### config.mk
export PLATFORM = ihp-sg13g2
export DESIGN_NAME = alu_share_arb
export DESIGN_NICKNAME = d
export VERILOG_FILES = /design/src/rtl/alu_pkg.sv /design/src/rtl/alu_share_arb_rr_pick2.sv /design/src/rtl/alu_share_arb.sv
export SDC_FILE = /design/constraint.sdc
export NUM_CORES = 1
export LEC_CHECK = 0
export BUFFER_PORTS_ARGS = -buffer_cell sg13g2_buf_2
export CAP_MARGIN = 20
export CORE_MARGIN = 30
export CORE_UTILIZATION = 50
export DETAILED_ROUTE_END_ITERATION = 16
export GPL_TIMING_DRIVEN = 1
export PLACE_DENSITY = 0.86
export SLEW_MARGIN = 20
export SYNTH_ARGS = -nofsm -noshare
export SYNTH_HDL_FRONTEND = slang
export SYNTH_HIERARCHICAL = 1
export SYNTH_SLANG_ARGS = --single-unit
### constraint.sdc
create_clock -name clk -period 2.45 [get_ports clk]
set_input_delay 0.245 -clock clk [delete_from_list [all_inputs] [get_ports clk]]
set_output_delay 0.245 -clock clk [all_outputs]
set_load 0.05 [all_outputs]
### src/rtl/alu_pkg.sv
// alu_pkg: shared definitions for the ALU sharing arbiter.
//   - ALU control-code constants
//   - gin legality helper
//   - sequencer state encoding
package alu_pkg;

  localparam logic [2:0] GIN_AND  = 3'b000;
  localparam logic [2:0] GIN_OR   = 3'b001;
  localparam logic [2:0] GIN_ADD  = 3'b010;
  localparam logic [2:0] GIN_ADD2 = 3'b011;
  localparam logic [2:0] GIN_SRL  = 3'b100;
  localparam logic [2:0] GIN_SUB  = 3'b110;
  localparam logic [2:0] GIN_SLT  = 3'b111;

  typedef enum logic [1:0] {
    ST_IDLE = 2'd0,
    ST_EXEC = 2'd1,
    ST_RESP = 2'd2
  } state_t;

  // 3'b101 is the only unassigned control code
  function automatic logic gin_legal(input logic [2:0] g);
    return (g != 3'b101);
  endfunction

endpackage

### src/rtl/alu_share_arb_rr_pick2.sv
// rr_pick2: two-way round-robin pick, purely combinational.
//   v0, v1      : request valids
//   last_grant  : id of the most recent grant
//   grant[1:0]  : one-hot grant (all zero when nothing is valid)
//   gid         : id of the granted port
module rr_pick2 (
  input  logic       v0,
  input  logic       v1,
  input  logic       last_grant,
  output logic [1:0] grant,
  output logic       gid
);

  always_comb begin
    gid = 1'b0;
    if (v0 && v1) gid = ~last_grant;
    else if (v1)  gid = 1'b1;
    grant = {v1 & gid, v0 & ~gid};
  end

endmodule

### src/rtl/alu_share_arb.sv
// alu_share_arb: lets two requesters share one ALU, one operation at a time.
//   req0_* / req1_* : valid/ready operation ports (a, b, gin, shamt)
//   alu_*           : operand/control lines to the ALU and its result/flags
//   rsp_*           : shared response channel tagged with the requester id
//
//   state | meaning
//   ------+-----------------------------------------------------------
//   IDLE  | waiting for a request; grant one port, latch its operation
//   EXEC  | ALU sees the op registers; capture result and flags
//   RESP  | rsp_valid high, outputs held until rsp_ready
module alu_share_arb
  import alu_pkg::*;
#(
  parameter int WIDTH = 32,
  parameter int SHW   = 5
) (
  input  logic             clk,
  input  logic             reset,
  input  logic             req0_valid,
  output logic             req0_ready,
  input  logic [WIDTH-1:0] req0_a,
  input  logic [WIDTH-1:0] req0_b,
  input  logic [2:0]       req0_gin,
  input  logic [SHW-1:0]   req0_shamt,
  input  logic             req1_valid,
  output logic             req1_ready,
  input  logic [WIDTH-1:0] req1_a,
  input  logic [WIDTH-1:0] req1_b,
  input  logic [2:0]       req1_gin,
  input  logic [SHW-1:0]   req1_shamt,
  output logic             rsp_valid,
  input  logic             rsp_ready,
  output logic             rsp_id,
  output logic [WIDTH-1:0] rsp_sum,
  output logic             rsp_zout,
  output logic             rsp_nout,
  output logic             rsp_blez,
  output logic             rsp_err,
  output logic [WIDTH-1:0] alu_a,
  output logic [WIDTH-1:0] alu_b,
  output logic [WIDTH-1:0] alu_datab,
  output logic [SHW-1:0]   alu_shamt,
  output logic [2:0]       alu_gin,
  output logic             alu_baln,
  input  logic [WIDTH-1:0] alu_sum,
  input  logic             alu_zout,
  input  logic             alu_nout,
  input  logic             alu_blez
);

  state_t           state;
  logic             last_grant;
  logic [WIDTH-1:0] op_a, op_b;
  logic [2:0]       op_gin;
  logic [SHW-1:0]   op_shamt;
  logic             op_id;

  logic [1:0]       grant;
  logic             gid;
  logic             can_grant;

  rr_pick2 u_pick (
    .v0         (req0_valid),
    .v1         (req1_valid),
    .last_grant (last_grant),
    .grant      (grant),
    .gid        (gid)
  );

  // ready is suppressed while reset is asserted
  assign can_grant  = (state == ST_IDLE) && !reset;
  assign req0_ready = can_grant & grant[0];
  assign req1_ready = can_grant & grant[1];

  assign alu_a     = op_a;
  assign alu_b     = op_b;
  assign alu_datab = op_b;
  assign alu_shamt = op_shamt;
  // an illegal code is replaced by ADD so the ALU never sees it
  assign alu_gin   = gin_legal(op_gin) ? op_gin : GIN_ADD;
  assign alu_baln  = 1'b0;

  always_ff @(posedge clk) begin
    if (reset) begin
      state      <= ST_IDLE;
      last_grant <= 1'b1;
      op_a       <= '0;
      op_b       <= '0;
      op_gin     <= '0;
      op_shamt   <= '0;
      op_id      <= 1'b0;
      rsp_valid  <= 1'b0;
      rsp_id     <= 1'b0;
      rsp_sum    <= '0;
      rsp_zout   <= 1'b0;
      rsp_nout   <= 1'b0;
      rsp_blez   <= 1'b0;
      rsp_err    <= 1'b0;
    end else begin
      case (state)
        ST_IDLE: begin
          if (grant != 2'b00) begin
            op_a       <= gid ? req1_a     : req0_a;
            op_b       <= gid ? req1_b     : req0_b;
            op_gin     <= gid ? req1_gin   : req0_gin;
            op_shamt   <= gid ? req1_shamt : req0_shamt;
            op_id      <= gid;
            last_grant <= gid;
            state      <= ST_EXEC;
          end
        end
        ST_EXEC: begin
          if (gin_legal(op_gin)) begin
            rsp_sum  <= alu_sum;
            rsp_zout <= alu_zout;
            rsp_nout <= alu_nout;
            rsp_blez <= alu_blez;
            rsp_err  <= 1'b0;
          end else begin
            rsp_sum  <= '0;
            rsp_zout <= 1'b1;
            rsp_nout <= 1'b0;
            rsp_blez <= 1'b0;
            rsp_err  <= 1'b1;
          end
          rsp_id    <= op_id;
          rsp_valid <= 1'b1;
          state     <= ST_RESP;
        end
        ST_RESP: begin
          if (rsp_ready) begin
            rsp_valid <= 1'b0;
            state     <= ST_IDLE;
          end
        end
        default: state <= ST_IDLE;
      endcase
    end
  end

endmodule

==> summary.txt, run 1 <==
Routing
  – Metal3 wire len: between 10000 and 15000 um
  – Routed WL per cell: between 30 and 40 um
  – DRT antenna net count: 0
  – Via count: 6232
  – Wire length on Metal2: roughly 20000 um
  – DRC Markers: 0
  – Routed vias/inst: ~5.5
  – Metal4 Wirelength: ~1500 um
  – Iter 0 DRT Violations: ~420
  – Routed wire length: around 35000 um
  – First-pass DRT Iterations: 4

Pwr
  – Sw frac: 25.4%
  – Seq pwr share: just over 40%
  – P_leak: slightly below 0.5 uW
  – Internal power: around 5200 uW
  – Clock share of power: 38.5%
  – Tot Pwr: 6980 uW
  – Logic pwr share: 20.0%
  – Peak VDD IR: about 5.2 mV
  – NetSw: 1770 uW
  – PwrDens: approximately 430 nW/um2

Cells and area
  – Final Net Count: between 1000 and 1500
  – Ant diodes: 0
  – Commonest non-fill, non-tap cell in the layout: buf_2
  – Commonest cells after routing, fill and taps aside: 327 x buf_2, 179 x nor3_1, 114 x dfrbpq_1, 114 x tiehi, 83 x buf_1
  – Layout cell share with drive strength beyond 1: 33.3%
  – Non-Filler Instances: between 1000 and 1500
  – Fillcell total: just under 1000
  – P&R area growth vs syn: 44.4%

Floorplanning
  – N_taps: 0
  – Initial core utilization: 50.9%
  – Core footprint: about 22000 um2
  – I/O Pins: approximately 330
  – Die width: 209 um
  – DIE AREA: 43900 um2
  – Rows: 39
  – Die Y: about 210 um

Min path
  – Worst min-delay path class: input port to register

STA
  – Hold Vio Cnt, Final: 0
  – Pins over their fanout limit: 1
  – Max-slew violation count: 0
  – Final Setup Violations: 0
  – Setup TNS: 0 ns
  – Fmax: roughly 570 MHz
  – Unrepaired setup endpoints after global routing: no
  – Final worst path period share: 71.9%
  – Final min period: 1.76 ns
  – Worst-Margin Slew: around 0.33 ns
  – Slew Limit Headroom: between 80 and 90%
  – Clk_skew: about 0.0095 ns
  – Setup ws final: slightly below 0.7 ns

Clock network
  – CTS clock-pin slew for the worst setup and hold paths: around 0.020 ns
  – CTS tree: done
  – Hold_buf cts: 0
  – Post_cts resized: 0
  – Clock sinks: 114
  – CTS buffer count: 49
  – Longest Clk Path Bufs: 3
  – Later-pin clock latency in the skew report: ~0.37 ns
  – Post-CTS Setup Inserts: 0
  – # H-tree levels: 5
  – CTS root buf: buf_8

Placed design
  – Placed cell count: roughly 1100
  – Port Buffer Count: approximately 330
  – Routability cong.: 0.629
  – Dpl hpwl: a little under 30000 um
  – Pre-CTS setup slack: between 0.6 and 0.7 ns

Run status
  – Status: finished with violations
  – Failing checks: max-fanout violations

Logic synthesis
  – Cell variety after synth: 25
  – Main synth FF type: dfrbpq_1
  – Post-Syn Area: around 11000 um2
  – Syn Area/Cell: around 17 um2
  – Synth Warn #: 4
  – Cells after synthesis: between 600 and 700
  – Cell taking the most area after synthesis: dfrbpq_1
  – Register area share after synthesis: around half
  – #FFs+latches synth: between 100 and 150
  – Synth area leaders: dfrbpq_1 50%, nor3_1 15%, mux2_1 12%, a21oi_1 6.4%, a21o_1 4.0%
  – Yosys top cell area share: between 40% and 50%

GRT
  – Largest net degree at the start of global routing: 17
  – Total gr overflow: 0
  – Number of global-route vias before repair: around 6300
  – GRT Util Overall: 10.4%
  – First-pass GRT wire length: 50400 um
  – Initial antenna violation count: 0

Setup path
  – Crit path capture type: output pin
  – Critical path arrival: around 1.5 ns
  – Worst setup SP type: register
  – CP Max Fanout: 7
  – Crit path kind: register to output pin
  – CP required: 2.20 ns

Flow run
  – MaxCap Viol Count: 0
## per-layer routing
layer	vias to the layer above	part of all wire [%]	track usage [%]
Metal1	3167	-	-
Metal2	2884	56	28.1
Metal3	181	39	14.5
Metal4	0	4.2	0.511
Metal5	-	0	0
## critical path: stages, from the launching register on
cell and delay [ns]:
dfrbpq_1 0.21, a21oi_1 0.24, buf_1 0.24, buf_1 0.20, and2_1 0.12, buf_2 0.15
## cell families (layout without fill, tap and decap cells)
family                 count (synthesis)  count (layout)  share of synthesized area (%)
and+or+nand+nor                      204             204                           16.6
buffers and inverters                134             510                           10.8
AOI/OAI and AO/OA                    119             119                           10.8
muxes                                 72              72                           11.7
other                                  2             115                          0.130
DFF                                  114             114                           50.0
## power by group through the flow
stage	Combinational, uW	Sequential (uW)	Clock (uW)
after global routing	1490	2910	2820
after floorplan	668	3210	0
final	1400	2890	2690
after global placement	1370	2900	0
after detailed placement	1390	2900	0
after CTS	1400	2890	2720
## state kept, by name, summed over array words and instances, names as in the netlist
signal and cells:
alu_a 32, alu_b 32, alu_shamt 5, last_grant 1, op_gin 3, op_id 1, rsp_blez 1, rsp_err 1
rsp_id 1, rsp_nout 1, rsp_sum 32, rsp_valid 1, rsp_zout 1, state 2
## Yosys cell counts, types with 2 or more instances
master	count
a21o_1	35
or2_1	2
a21oi_1	79
nor3_1	179
buf_1	51
and2_1	5
nand2b_1	6
inv_1	37
buf_16	3
dfrbpq_1	114
buf_4	12
mux2_1	72
buf_8	3
nand3_1	2
o21ai_1	5
buf_2	28
nor2_1	4
## layout make-up
class                      count  area, um2  share of cell area, %
timing repair buffer         410       3570                   22.1
clock inverter                14       76.2                  0.472
multi-input combinational    395       4370                   27.1
inverter                      37        201                   1.25
clock buffer                  49       1500                   9.32
sequential                   114       5580                   34.6
tie                          115        835                   5.17
## through the flow
stage          instance area, um2  hold WS, ns  utilization [%]
4_1_cts                     16100       0.0421             73.6
6_report                    16100       0.0655             73.6
3_5_place_dp                14600        0.281             66.4
3_3_place_gp                14600        0.279             66.4
2_1_floorplan               12000        0.274                -
5_1_grt                     16100       0.0300             73.6
## worst paths after layout
kind	startpoint	end	slack [ns]	depth (start not counted)
setup / recovery	last_grant	req1_ready	0.69	5
hold / removal	alu_sum[16]	rsp_sum[16]	0.07	2
setup reg to reg	last_grant	alu_b[8]	0.74	7
hold reg to reg	alu_a[15]	alu_a[15]	0.29	2
No activity file was read; power rests on OpenSTA's default activity.
==> inputs of run 2 (changes only) <==
CORE_UTILIZATION = 48   (was 50)
PLACE_DENSITY = 0.83   (was 0.86)
clock period = 1.8 ns   (was 2.45 ns; I/O delays follow)
==> run 2 against run 1 <==
  * The run still ends with max-fanout violations unresolved
  * Hold slack lost 0.051 ns
  * Critical path type unchanged
  * Combinational power is 41% higher
  * Setup slack worse by 0.50 ns
  * First-iteration DRC count up 9.9%
  * Largest power group unchanged
  * Power up 38%
  * Die area up 3.0%
  * Non-clock buffer count is 46 higher
  * Highest routed layer unchanged
==> summary.txt, run 2 (synthesis results as in run 1) <==
Min path
  – Hold_sp: alu_sum[25]
  – Hold path depth: 2 (unchanged)
  – WHS Endpoint: rsp_sum[25]
  – Worst min-delay path class: input port to register

Routing
  – Iter 0 DRT Violations: 466 (+9.9%)
  – Routed WL per cell: 30.8 um (-0.93%)
  – Routed vias/inst: 5.43 (-1.2%)
  – First-pass DRT Iterations: 5 (+1)
  – Via count: 6404 (+2.8%)
  – DRT antenna net count: 0 (unchanged)
  – Routed wire length: 36300 um (+3.1%)
  – DRC Markers: 0 (unchanged)

Cells and area
  – Commonest cells after routing, fill and taps aside: 335 x buf_2, 179 x nor3_1, 114 x dfrbpq_1, 114 x tiehi, 84 x buf_1
  – Commonest non-fill, non-tap cell in the layout: buf_2
  – Ant diodes: 0 (unchanged)
  – Final Net Count: 1352 (+3.5%)
  – Layout cell share with drive strength beyond 1: 33.1% (-0.28 points)
  – Finished Cell Area: 16800 um2 (+4.4%)
  – P&R area growth vs syn: 50.7%

Clock network
  – CTS buffer count: 49 (unchanged)
  – Longest Clk Path Bufs: 3 (unchanged)
  – CTS tree: done
  – # H-tree levels: 5 (unchanged)
  – Hold_buf cts: 30 (+30)
  – Later-pin clock latency in the skew report: 0.37 ns (about the same)
  – Clock sinks: 114 (unchanged)
  – CTS root buf: buf_8
  – Post-CTS Setup Inserts: 0 (unchanged)
  – Post_cts resized: 0 (unchanged)
  – CTS clock-pin slew for the worst setup and hold paths: 0.02 ns (about the same)

STA
  – Slew Limit Headroom: 90.2% (+3.5 points)
  – Unrepaired setup endpoints after global routing: no
  – Final worst path period share: 89.7%
  – Fmax: 619 MHz
  – Pins over their fanout limit: 1 (unchanged)
  – Worst-Margin Slew: 0.245 ns (-0.0881 ns)
  – Max-slew violation count: 0 (unchanged)
  – Final Setup Violations: 0 (unchanged)
  – Setup TNS: 0 ns (unchanged)
  – Final hold slack: 0.0149 ns (-0.0505 ns)
  – Final min period: 1.61 ns
  – Clk_skew: 0.0106 ns (+0.00108 ns)
  – Hold Vio Cnt, Final: 0 (unchanged)

GRT
  – Total gr overflow: 0 (unchanged)
  – Largest net degree at the start of global routing: 17 (unchanged)
  – GRT Util Overall: 10.4% (-0.023 points)
  – Number of global-route vias before repair: 6457 (+2.8%)
  – First-pass GRT wire length: 51200 um (+1.6%)
  – Initial antenna violation count: 0 (unchanged)

Placed design
  – Port Buffer Count: 327 (unchanged)
  – Dpl cell area: 14700 um2 (+1.1%)
  – Routability cong.: 0.641 (+1.9%)
  – Dpl hpwl: 29100 um (+0.53%)

Setup path
  – R2R depth: 6 (-1)
  – Crit path kind: register to output pin
  – Reg2Reg Setup Slack: 0.37 ns (-0.37 ns)
  – CP Max Fanout: 8 (+1)
  – Crit path capture type: output pin
  – Critical path arrival: 1.43 ns (-0.09 ns)
  – Reg2reg start: last_grant
  – CP required: 1.62 ns (-0.58 ns)
  – Reg2Reg Capture Point: alu_b[7]
  – Worst setup SP type: register

Run status
  – Failing checks: max-fanout violations
  – Status: finished with violations

Pwr
  – P_leak: 0.531 uW (+8.7%)
  – PwrDens: 571 nW/um2 (+32%)
  – Peak VDD IR: 4.32 mV (-18%)

Flow run
  – MaxCap Viol Count: 0 (unchanged)

Floorplanning
  – Rows: 40 (+2.6%)
  – Core footprint: 23000 um2 (+4.9%)
  – Die width: 213 um (+1.5%)
  – DIE AREA: 45200 um2 (+3.0%)
  – N_taps: 0 (unchanged)
  – Die Y: 213 um (+1.5%)
  – I/O Pins: 329 (unchanged)
  – Initial core utilization: 48.6% (-2.4 points)
[run 2: cell types whose count changed in the layout (fill, tap and decap cells not counted), sizes merged]
cell | before | now
dlygate4sd3 | 0 | 33
buf | 459 | 472
[run 2: metal layers]
layer	routed length [um]	track usage [%]	vias to the layer above	share of wire [%]
Metal1	-	-	3261	-
Metal2	20400	28.3	2942	56
Metal5	0	0	-	0
Metal3	14300	14.4	201	40
Metal4	1510	0.369	0	4.2
[run 2: critical path, stage by stage, from the launching register on]
cell      delay (ns)
dfrbpq_1        0.21
a21oi_1         0.18
buf_1           0.24
buf_1           0.19
and2_1          0.11
buf_2           0.15
[run 2: worst max path at each step]
stage                    start  slack [ns]          to  cells after the start
floorplan           req1_valid        0.79    alu_b[0]                      8
global placement    req1_valid        0.40   alu_a[27]                      9
detailed placement  req1_valid        0.35    alu_b[2]                      8
CTS                 last_grant        0.18  req1_ready                      5
global route        last_grant        0.10  req1_ready                      5
finish              last_grant        0.19  req1_ready                      5
[run 2: power by group]
group          internal [uW]  switching [uW]
sequential              3810             125
combinational            694            1290
clock                   2650            1050
[run 2: cell type report]
type / count / area (um2)
fill: 1006 / 6170
sequential: 114 / 5580
multi-input combinational: 395 / 4370
timing repair buffer: 456 / 4270
clock buffer: 49 / 1500
tie: 115 / 835
inverter: 37 / 201
clock inverter: 14 / 76.2
[run 2: stage by stage]
| stage | setup WS [ns] | power [uW] | cells | util (%) |
|---|---|---|---|---|
| detailed placement | 0.348 | 5880 | 1084 | 64.0 |
| finish | 0.185 | 9620 | 1180 | 73.2 |
| global route | 0.102 | 9920 | 1180 | 73.2 |
| floorplan | 0.791 | 5270 | 758 | - |
| CTS | 0.177 | 9610 | 1177 | 73.0 |
| global placement | 0.404 | 5840 | 1083 | 64.0 |
